<file path="src/rtl/spi_pkg.sv">
// Shared SPI definitions: scheduler state encoding and default frame parameters
// used by both the request scheduler and SPI_core.
package spi_pkg;

  typedef enum logic [1:0] {
    IDLE   = 2'd0,
    LAUNCH = 2'd1,
    WAIT   = 2'd2,
    GAP    = 2'd3
  } sched_state_t;

  localparam int SPI_DATA_WIDTH = 8;
  localparam int SPI_NUM_REQ    = 2;
  localparam int SPI_GAP_CYCLES = 4;

endpackage

</file>
<file path="src/rtl/spi_rr_arbiter.sv">
// Combinational round-robin pick: first pending requester at or after rr_ptr,
// wrapping modulo P_NUM_REQ (which need not be a power of two).
module spi_rr_arbiter #(
  parameter int P_NUM_REQ = 2
) (
  input  logic [P_NUM_REQ-1:0]         pend,
  input  logic [$clog2(P_NUM_REQ)-1:0] rr_ptr,
  output logic [P_NUM_REQ-1:0]         winner,
  output logic                         valid
);

  localparam int PTR_W = $clog2(P_NUM_REQ);

  int               idx;
  logic [PTR_W-1:0] sel;

  always_comb begin
    winner = '0;
    valid  = 1'b0;
    idx    = 0;
    sel    = '0;
    for (int k = 0; k < P_NUM_REQ; k++) begin
      idx = int'(rr_ptr) + k;
      if (idx >= P_NUM_REQ) idx = idx - P_NUM_REQ;
      sel = PTR_W'(idx);
      if (!valid && pend[sel]) begin
        winner[sel] = 1'b1;
        valid       = 1'b1;
      end
    end
  end

endmodule

</file>
<file path="src/rtl/spi_req_scheduler.sv">
// Shares one SPI_core between P_NUM_REQ requesters: one holding slot each,
// round-robin selection, start/done handshake with the core, then an idle gap.
//
// state  | meaning
// IDLE   | no frame in flight; launch when a slot is pending and the core is free
// LAUNCH | spi_start high for this single cycle
// WAIT   | frame shifting; spi_done releases the owner's slot
// GAP    | chip-select idle time, down-counter to zero
module spi_req_scheduler
  import spi_pkg::*;
#(
  parameter int P_DATA_WIDTH = SPI_DATA_WIDTH,
  parameter int P_NUM_REQ    = SPI_NUM_REQ,
  parameter int P_GAP_CYCLES = SPI_GAP_CYCLES
) (
  input  logic                              clk_100,
  input  logic                              a_rst_n,
  input  logic                              s_rst,
  input  logic [P_NUM_REQ-1:0]              req_valid,
  input  logic [P_NUM_REQ*P_DATA_WIDTH-1:0] req_data,
  output logic [P_NUM_REQ-1:0]              req_ready,
  output logic [P_NUM_REQ-1:0]              req_done,
  output logic [P_NUM_REQ-1:0]              grant,
  output logic                              busy,
  output logic                              spi_start,
  output logic [P_DATA_WIDTH-1:0]           spi_data,
  input  logic                              spi_busy,
  input  logic                              spi_done
);

  localparam int PTR_W = $clog2(P_NUM_REQ);
  localparam int CNT_W = (P_GAP_CYCLES > 0) ? $clog2(P_GAP_CYCLES + 1) : 1;
  localparam logic [PTR_W-1:0] LAST_IDX = PTR_W'(P_NUM_REQ - 1);
  localparam logic [CNT_W-1:0] GAP_LOAD = (P_GAP_CYCLES > 0) ? CNT_W'(P_GAP_CYCLES - 1) : '0;

  sched_state_t           state;
  logic [P_NUM_REQ-1:0]   pend;
  logic [P_DATA_WIDTH-1:0] slot [P_NUM_REQ];
  logic [PTR_W-1:0]       rr_ptr;
  logic [CNT_W-1:0]       gap_cnt;

  logic [P_NUM_REQ-1:0]    win_oh;
  logic                    win_valid;
  logic [PTR_W-1:0]        win_idx;
  logic [P_DATA_WIDTH-1:0] win_data;
  logic                    done_hit;

  spi_rr_arbiter #(.P_NUM_REQ(P_NUM_REQ)) u_arb (
    .pend   (pend),
    .rr_ptr (rr_ptr),
    .winner (win_oh),
    .valid  (win_valid)
  );

  always_comb begin
    win_idx  = '0;
    win_data = '0;
    for (int i = 0; i < P_NUM_REQ; i++) begin
      if (win_oh[i]) begin
        win_idx  = PTR_W'(i);
        win_data = slot[i];
      end
    end
  end

  assign req_ready = ~pend;
  assign done_hit  = (state == WAIT) && spi_done;

  always_ff @(posedge clk_100 or negedge a_rst_n) begin
    if (!a_rst_n) begin
      state     <= IDLE;
      pend      <= '0;
      rr_ptr    <= '0;
      gap_cnt   <= '0;
      req_done  <= '0;
      grant     <= '0;
      busy      <= 1'b0;
      spi_start <= 1'b0;
      spi_data  <= '0;
      for (int i = 0; i < P_NUM_REQ; i++) slot[i] <= '0;
    end else if (s_rst) begin
      state     <= IDLE;
      pend      <= '0;
      rr_ptr    <= '0;
      gap_cnt   <= '0;
      req_done  <= '0;
      grant     <= '0;
      busy      <= 1'b0;
      spi_start <= 1'b0;
      spi_data  <= '0;
      for (int i = 0; i < P_NUM_REQ; i++) slot[i] <= '0;
    end else begin
      req_done  <= '0;
      spi_start <= 1'b0;

      // The owner's slot is full, so a release and a new accept never hit the same bit.
      for (int i = 0; i < P_NUM_REQ; i++) begin
        if (done_hit && grant[i]) begin
          pend[i] <= 1'b0;
        end else if (req_valid[i] && !pend[i]) begin
          pend[i] <= 1'b1;
          slot[i] <= req_data[i*P_DATA_WIDTH +: P_DATA_WIDTH];
        end
      end

      case (state)
        IDLE: begin
          if (win_valid && !spi_busy) begin
            state     <= LAUNCH;
            busy      <= 1'b1;
            grant     <= win_oh;
            spi_data  <= win_data;
            spi_start <= 1'b1;
            rr_ptr    <= (win_idx == LAST_IDX) ? '0 : win_idx + 1'b1;
          end
        end
        LAUNCH: state <= WAIT;
        WAIT: begin
          if (spi_done) begin
            req_done <= grant;
            grant    <= '0;
            if (P_GAP_CYCLES == 0) begin
              state <= IDLE;
              busy  <= 1'b0;
            end else begin
              state   <= GAP;
              gap_cnt <= GAP_LOAD;
            end
          end
        end
        GAP: begin
          if (gap_cnt == '0) begin
            state <= IDLE;
            busy  <= 1'b0;
          end else begin
            gap_cnt <= gap_cnt - 1'b1;
          end
        end
        default: begin
          state <= IDLE;
          busy  <= 1'b0;
        end
      endcase
    end
  end

endmodule

</file>
<file path="config.mk">
export PLATFORM = ihp-sg13g2
export DESIGN_NAME = spi_req_scheduler
export DESIGN_NICKNAME = d
export VERILOG_FILES = /design/src/rtl/spi_pkg.sv /design/src/rtl/spi_rr_arbiter.sv /design/src/rtl/spi_req_scheduler.sv
export SDC_FILE = /design/constraint.sdc
export NUM_CORES = 1
export LEC_CHECK = 0
export BUFFER_PORTS_ARGS = -buffer_cell sg13g2_buf_2
export CAP_MARGIN = 30
export CELL_PAD_IN_SITES_DETAIL_PLACEMENT = 2
export CELL_PAD_IN_SITES_GLOBAL_PLACEMENT = 2
export CORE_UTILIZATION = 41
export CTS_BUF_LIST = sg13g2_buf_8
export CTS_CLUSTER_SIZE = 5
export DETAILED_ROUTE_END_ITERATION = 8
export PLACE_DENSITY = 0.95
export REMOVE_ABC_BUFFERS = 1
export SETUP_SLACK_MARGIN = 0.15
export SYNTH_ARGS = -nofsm -noshare
export SYNTH_HDL_FRONTEND = slang
export SYNTH_HIERARCHICAL = 1
export SYNTH_SLANG_ARGS = --single-unit
</file>
<file path="constraint.sdc">
create_clock -name clk_100 -period 1.62 [get_ports clk_100]
set_input_delay 0.243 -clock clk_100 [delete_from_list [all_inputs] [get_ports clk_100]]
set_output_delay 0.243 -clock clk_100 [all_outputs]
set_load 0.03 [all_outputs]
</file>
=== Yosys cells after proc, flatten, opt, wreduce, memory -nomap -nowiden ===
Index checks and enable logic that the tools add are counted.

* Word-level logic and storage cells: 122
* Output and inout port bits: 16
* Register bits: 38
* Input port bits: 23

* Magnitude comparators: 6
* Bitwise operators: 2
* Equal/unequal tests: 9
* Add/subtract/negate cells: 5
* Reduce and logical (&&, ||, !) cells: 31
* Muxes and demuxes: 57

{| class="wikitable"
|+ Operators by type and width
! cell !! number
|-
| $mux 8 || 9
|-
| $mux 2 || 13
|-
| $mux 1 || 25
|-
| $mux 16 || 1
|-
| $reduce_bool 3->1 || 5
|-
| $ne 3x3->1 const B || 4
|-
| $reduce_and 3->1 || 4
|-
| $logic_and 1x1->1 || 9
|-
| $mux 3 || 3
|-
| $pmux 2 s4 || 1
|-
| $reduce_bool 2->1 || 4
|-
| $pmux 3 s2 || 1
|-
| $reduce_and 2->1 || 3
|-
| $eq 2x2->1 const B || 2
|-
| $logic_not 1->1 || 4
|-
| $lt 1x2->1 const B || 2
|-
| $ne 2x2->1 const B || 2
|-
| $pmux 2 s2 || 1
|-
| $logic_not 3->1 || 1
|-
| $sub 3x1->3 const B || 1
|-
| $add 1x1->2 const B || 1
|-
| $demux 1 s1 || 2
|-
| $eq 2x1->1 const B || 1
|-
| $ge 1x1->1 const B || 2
|-
| 8 further kinds || 9
|}

=== Longest topological paths before layout ===
Gate-level depths: netlist of the first run.

* Depth in word-level cells: 15
* Depth in mapped cells: 6

=== Modules after synthesis ===
Netlist of the first run, hierarchy kept.

{| class="wikitable"
|+ Modules (own cells, without submodules)
! module !! instances !! seq. area each (um^2) !! area an instance (um^2) !! cells an instance
|-
| spi_req_scheduler || 1 || 1861.6 || 3196.6 || 164
|-
| spi_rr_arbiter || 1 || 0.0 || 41.7 || 5
|}

=== Worst setup path after synthesis of the first run ===
Ideal clock, no wire load.

* Path type: register to register
* Start point: reg pend[0]
* End point: reg spi_data[0]
* Data required time: 1.492 ns
* Path buffers: 1
* Slack: 0.639 ns
* Period minus slack after synthesis: 0.981 ns
* Stages on the path, launching flop included: 7
* Library setup time: 0.128 ns
* Arrival: 0.853 ns
* Cell sequence: dfrbpq_1 -> or2_1 -> nor2b_1 -> nor2b_2 -> nand3b_1 -> buf_4 -> o21ai_1

* Elaborated cells on any way between the ends: 19
* Those cells by class: mux (13); bitwise (1); reduce/logical (5)

{| class="wikitable"
|+ RTL lines
! item !! line !! source
|-
| start: declaration || spi_req_scheduler.sv:37 || <nowiki>logic [P_NUM_REQ-1:0] pend;</nowiki>
|-
| start signal: assignment || spi_req_scheduler.sv:72 || <nowiki>pend <= '0;</nowiki>
|-
| start signal: assignment || spi_req_scheduler.sv:83 || <nowiki>pend <= '0;</nowiki>
|-
| start signal: indexed assignment || spi_req_scheduler.sv:99 || <nowiki>pend[i] <= 1'b0;</nowiki>
|-
| $mux 1 (implied by the code) (2 in series) || spi_rr_arbiter.sv:26 || <nowiki>if (!valid && pend[sel]) begin</nowiki>
|-
| $mux 1 || spi_rr_arbiter.sv:26 ||
|-
| $logic_not 1->1 || spi_rr_arbiter.sv:26 ||
|-
| $logic_and 1x1->1 || spi_rr_arbiter.sv:26 ||
|-
| $mux 1 * || spi_rr_arbiter.sv:26 ||
|-
| net win_valid || spi_req_scheduler.sv:43 || <nowiki>logic win_valid;</nowiki>
|-
| $logic_and 1x1->1 * || spi_req_scheduler.sv:108 || <nowiki>if (win_valid && !spi_busy) begin</nowiki>
|-
| $reduce_bool 2->1 (no source line) * || - ||
|-
| $reduce_and 2->1 (no source line) * || - ||
|-
| end signal: assignment || spi_req_scheduler.sv:112 || <nowiki>spi_data <= win_data;</nowiki>
|-
| end: declaration || spi_req_scheduler.sv:26 || <nowiki>output logic [P_DATA_WIDTH-1:0] spi_data,</nowiki>
|}

Mark *: on every way through the listed nets, which the timed path passes. The rest lies on a longest branch. The select of a mux whose other input is x is not followed.
A chain may end at the register's enable or synchronous reset.

=== Worst setup path after layout of the first run ===
* Start point: reg pend[0]
* End point: reg spi_data[3]

The elaborated chain is that of the path after synthesis.

==> results of run 1 <==
[stage by stage]
stage               utilization [%]  setup slack (ns)  instances  instance area (sq um)  hold WS, ns
finish                         49.6             0.273        227                   3810        0.268
global route                   49.6             0.144        227                   3810        0.254
CTS                            49.4             0.202        225                   3790        0.266
detailed placement             46.5             0.244        214                   3570        0.278
global placement               46.5             0.323        214                   3570        0.271
floorplan                         -             0.449        160                   3100        0.271
[cell usage in the layout, fill, tap and decap left out, drive strengths merged]
cell type  instances
nor2b             21
a21oi              8
and2               3
or2                2
nor3               4
mux2              18
buf               65
nand2             17
nand2b             8
o21ai             18
a22oi              9
dfrbpq            38
nand3b             1
nor2               8
inv                7
[registers in the layout (all words and copies together), names as in the netlist]
signal and count:
pend 2, slot 16, spi_start 1, req_done 2, gap_cnt 3, rr_ptr 1, busy 1, state 2
grant 2, spi_data 8
[layout make-up]
cell class              count  area share, %
multi-input cells         117           31.7
repair buffers             56           12.8
clock buffers               9           5.58
inverters                   5          0.715
clock inverters             2          0.286
flip-flops and latches     38           48.9
[metal layers]
layer / GRT usage [%] / vias to the layer above
Metal2: 20.0 / 651
Metal3: 8.92 / 36
Metal4: 0 / 0
Metal5: 0 / -
Metal1: - / 718
[critical path: stages (launching register included)]
cell and delay [ns]:
dfrbpq_1 0.22, or2_1 0.11, nor2b_1 0.14, nor2b_2 0.19
nand3b_1 0.17, buf_1 0.22, o21ai_1 0.15
[power groups by stage]
stage	registers, W	clock network (W)	logic (W)
floorplan	0.00137	0	0.000105
global placement	0.00136	0	0.000193
detailed placement	0.00136	0	0.000202
CTS	0.00135	0.000667	0.000205
global route	0.00135	0.000711	0.000225
finish	0.00135	0.000662	0.000206
[worst max path at each step]
| stage | cells past startpoint | slack, ns | from | to |
|---|---|---|---|---|
| floorplan | 4 | 0.45 | state[0] | slot[0] |
| global placement | 6 | 0.32 | pend[0] | spi_data[1] |
| detailed placement | 6 | 0.24 | pend[1] | spi_data[5] |
| CTS | 6 | 0.20 | pend[1] | spi_data[3] |
| global route | 6 | 0.14 | pend[1] | spi_data[3] |
| finish | 6 | 0.27 | pend[0] | spi_data[3] |
[what timing repair did]
action,CTS,global route
setup endpoints to repair,0,8
hold buffers,0,0
setup buffers,0,2
[kinds of logic (layout without fill, tap and decap cells)]
logic type,Yosys count,in the layout,share of synthesized area [%]
muxes,18,18,10.1
DFF,38,38,57.5
and+or+nand+nor,64,64,16.9
AOI/OAI and AO/OA,35,35,10.3
buffers and inverters,14,72,5.21
==> impl_metrics.ini, run 1 <==
[worst_setup_path]
r2r_slack_ns = 0.27
crit_fanout = 8
end_kind = flop
worstSetupPathType = reg2reg
cp-start-kind = flop
r2r-start = pend[0]
worstPathArrival_ns = 1.38
critical_path_required_ns = 1.65
reg2reg_to = spi_data[3]
worstRegToRegCells = 6

[route]
drtIter0Drc = 66
wl_metal2_um = 4470
vias_per_cell = 6.19
wl_metal3_um = 2760
drt.antenna.violating_nets = 0
drc = 0
routedWlPerCell_um = 32.7
top_layer = Metal4
wl_metal4_um = 193
drt-total-wl_um = 7430
vias = 1405
drt_pass1_iterations = 4

[synth]
ys.flop_type = dfrbpq_1
synth.most_common_cell = dfrbpq_1
yosysWarnings = 4
synth_common_cells = 38 x dfrbpq_1, 20 x nor2b_1, 18 x mux2_1, 18 x o21ai_1, 17 x nand2_1
ys_ff_latch = 38
syn_area_per_cell_sq_um = 19.2
synth.yosys.seq_area_share_pct = 57.5
synth_area_leaders = dfrbpq_1 57%, mux2_1 10%, nor2b_1 5.6%
ys_types = 20
syn-cell-area_sq_um = 3240
synth_top_area_cell = dfrbpq_1
yosysTopAreaCellShare_pct = 57.5
netlist_instances = 169

[power]
p_leak_nw = 258
power_switching_w = 0.000385
power.density_nw_per_um2 = 583
p_int_w = 0.00183
total_power_w = 0.00222
combPwrFrac_pct = 9.3
sw_frac_of_total_pct = 17.3
pwr-share-clk_pct = 29.8
vdd_drop_max_v = 0.00347
p_seq_share_pct = 60.9

[clock_tree]
clock_latency_ns = 0.17
cts_buffers = 9
clkSinkCount = 38
h-tree-depth = 3
cts_tree = done
clkSlewWorstSetupHoldPaths_ns = 0.03
cts_resized = 0
cts_buffer_depth = 2
root_buffer = buf_8

[timing]
drv_fanout = 0
finClkSkew_ns = 0.00279
hold_violations = 0
finalMaxSlewViolations = 0
tns_ns = 0
worstMarginPinSlew_ns = 0.340
period_needed_ns = 1.35
rsz0062_at_grt = false
finalCritPeriodShare_pct = 83.2
clock.fmax_mhz = 742
slew_headroom_pct = 86.4
setup_viol_count_final = 0

[hold_path]
min_path_cells = 3
min_path_type = in2reg
worst_hold_path.endpoint = pend[1]
hold_start = req_valid[1]

[grt]
grt_max_degree = 9
grt_pass1_wl_um = 11300
antenna_found_initial = 0
grtUsageTotal_pct = 6.84
grt_pass1_vias = 1564
grt-ovfl-total = 0

[cells_and_area]
syn2layout_area_growth_pct = 17.5
num_antenna_cells = 0
multi_input_area_sq_um = 1210
fillers = 492
nNetsFinal = 250
ff_latch_area_sq_um = 1860
final_layout_size_suffix_gt1_share_pct = 22.9

[floorplan]
die_width_um = 124
io_pins = 39
taps = 0
dieHeight_um = 124
core_sq_um = 7680
start_util_pct = 42.2
row_count = 23
dieArea_sq_um = 15300

[placement]
numPortBuffers = 38
place.gp.congestion = 0.487
hpwl_um = 5490

[run]
max-cap-violations = 0

[run_status]
status = complete, no violations
Note: power is estimated with default switching activity, not from simulation.
==> run 2: changes to the inputs <==
--- a/config.mk
+++ b/config.mk
@@ -9,11 +9,11 @@
 export CAP_MARGIN = 30
 export CELL_PAD_IN_SITES_DETAIL_PLACEMENT = 2
 export CELL_PAD_IN_SITES_GLOBAL_PLACEMENT = 2
-export CORE_UTILIZATION = 41
+export CORE_UTILIZATION = 38
 export CTS_BUF_LIST = sg13g2_buf_8
 export CTS_CLUSTER_SIZE = 5
 export DETAILED_ROUTE_END_ITERATION = 8
-export PLACE_DENSITY = 0.95
+export PLACE_DENSITY = 0.9
 export REMOVE_ABC_BUFFERS = 1
 export SETUP_SLACK_MARGIN = 0.15
 export SYNTH_ARGS = -nofsm -noshare
==> constraint.sdc (replaced) <==
create_clock -name clk_100 -period 1.4 [get_ports clk_100]
set_input_delay 0.21 -clock clk_100 [delete_from_list [all_inputs] [get_ports clk_100]]
set_output_delay 0.21 -clock clk_100 [all_outputs]
set_load 0.03 [all_outputs]
==> run 2 against run 1 <==
  * Final cell count is 1.8% higher
  * Fmax is 17% higher
  * Flip-flop and latch count stayed put
  * Sequential power is 16% higher
  * Utilization is 3.5 points lower
  * Die area is 5.6% higher
  * Highest routed layer unchanged
  * Clock power is 15% higher
  * Routed wire length is 10% lower
  * Critical path type unchanged
  * Largest power group unchanged
==> impl_metrics.ini, run 2 (synthesis results as in run 1) <==
[grt]
grtUsageTotal_pct = 5.94
grt_pass1_vias = 1522
antenna_found_initial = 0
grt_pass1_wl_um = 10300
grt_max_degree = 9
grt-ovfl-total = 0

[clock_tree]
clkSlewWorstSetupHoldPaths_ns = 0.03
clock_latency_ns = 0.17
h-tree-depth = 3
cts_buffers = 9
clkSinkCount = 38
cts_buffer_depth = 2
root_buffer = buf_8
cts_tree = done

[timing]
fin_ws_ns = 0.247
worstMarginPinSlew_ns = 0.223
holdWs_ns = 0.219
finalMaxSlewViolations = 0
clock.fmax_mhz = 867
finClkSkew_ns = 0.00388
period_needed_ns = 1.15
tns_ns = 0
drv_fanout = 0
hold_violations = 0
finalCritPeriodShare_pct = 82.4
slew_headroom_pct = 91.1
setup_viol_count_final = 0
rsz0062_at_grt = false

[worst_setup_path]
cp_top_family = simple AND/OR/NAND/NOR gates
worstSetupPathType = reg2reg
worstPathArrival_ns = 1.19
cp_slowest_cell = dfrbpq_1
path_buf_inv = 1
cp-start-kind = flop
critical_path_required_ns = 1.44
end_kind = flop
r2r-start = pend[1]
crit_chain = or2_1, nor2b_1, nor2b_2, nand3b_1, buf_2, o21ai_1
max_stage_delay_ns = 0.24
crit_path_start = pend[1]
crit_fanout = 7

[power]
vdd_drop_max_v = 0.00673
power.density_nw_per_um2 = 667
p_leak_nw = 298
total_power_w = 0.00256

[cells_and_area]
regMostFlops = slot
num_antenna_cells = 0
nNetsFinal = 254
final_cell_mix = 43 x buf_2, 38 x dfrbpq_1, 20 x nor2b_1
largest_reg_flops = 16
final_layout_size_suffix_gt1_share_pct = 23.4
final_common_cell = buf_2
reg_top3 = slot (16), spi_data (8), gap_cnt (3)
syn2layout_area_growth_pct = 18.4
final_cell_area_sq_um = 3830

[run]
max-cap-violations = 0

[placement]
hpwl_um = 5130
numPortBuffers = 38
place.gp.congestion = 0.475
dpl-instance-area_sq_um = 3590
pre_cts_slack_ns = 0.193

[floorplan]
dieHeight_um = 127
taps = 0
core_sq_um = 8320
dieArea_sq_um = 16200
die_width_um = 127
row_count = 24
io_pins = 39
start_util_pct = 38.9

[route]
vias_per_cell = 5.98
vias = 1382
drt-total-wl_um = 6670
routedWlPerCell_um = 28.9
drtIter0Drc = 75
drc = 0
drt.antenna.violating_nets = 0
drt_pass1_iterations = 4

[hold_path]
hold_start = s_rst
min_path_type = in2reg

[run_status]
status = complete, no violations
run 2: cell types whose count changed in the layout (fill, tap and decap cells not counted), sizes merged:
cell / change
buf: +4
run 2: metrics by stage:
stage               util, %  std cells
floorplan                 -        160
global placement       43.1        217
detailed placement     43.1        217
CTS                    45.8        228
global route           46.1        231
finish                 46.1        231
run 2: per-layer routing:
layer	wire, um	vias to the layer above	GRT usage (%)
Metal1	-	731	-
Metal2	3950	633	16.2
Metal3	2590	18	8.30
Metal4	137	0	0.236
Metal5	0	-	0
run 2: path summary, 6_finish.rpt:
kind	endpoint	slack, ns	cells past startpoint
min reg2reg	spi_data[2]	0.28	2
min	slot[2]	0.22	2
min in group asynchronous	slot[4]	0.29	1
max in group asynchronous	state[1]	0.73	3
max reg2reg	spi_data[3]	0.25	6
max	spi_data[3]	0.25	6
run 2: report_power, final:
group	internal, W	switching, W
combinational	0.000113	0.000121
sequential	0.00154	0.0000262
clock	0.000475	0.000286
total	0.00212	0.000434
run 2: layout make-up:
type,instances,area (sq um)
clock buffers,9,212
clock inverters,2,10.9
fillers,524,4480
inverters,5,27.2
multi-input cells,117,1210
flip-flops and latches,38,1860
repair buffers,60,513
run 2: repair_timing:
item	CTS	global route
hold endpoints to repair	0	0
setup buffers	0	3
hold buffers	0	0
gates resized for setup	0	1
setup endpoints to repair	0	10
run 2: worst register-to-register path, stage by stage (launching register included):
cell and delay (ns):
dfrbpq_1 0.24, or2_1 0.11, nor2b_1 0.13, nor2b_2 0.16
nand3b_1 0.14, buf_2 0.15, o21ai_1 0.10
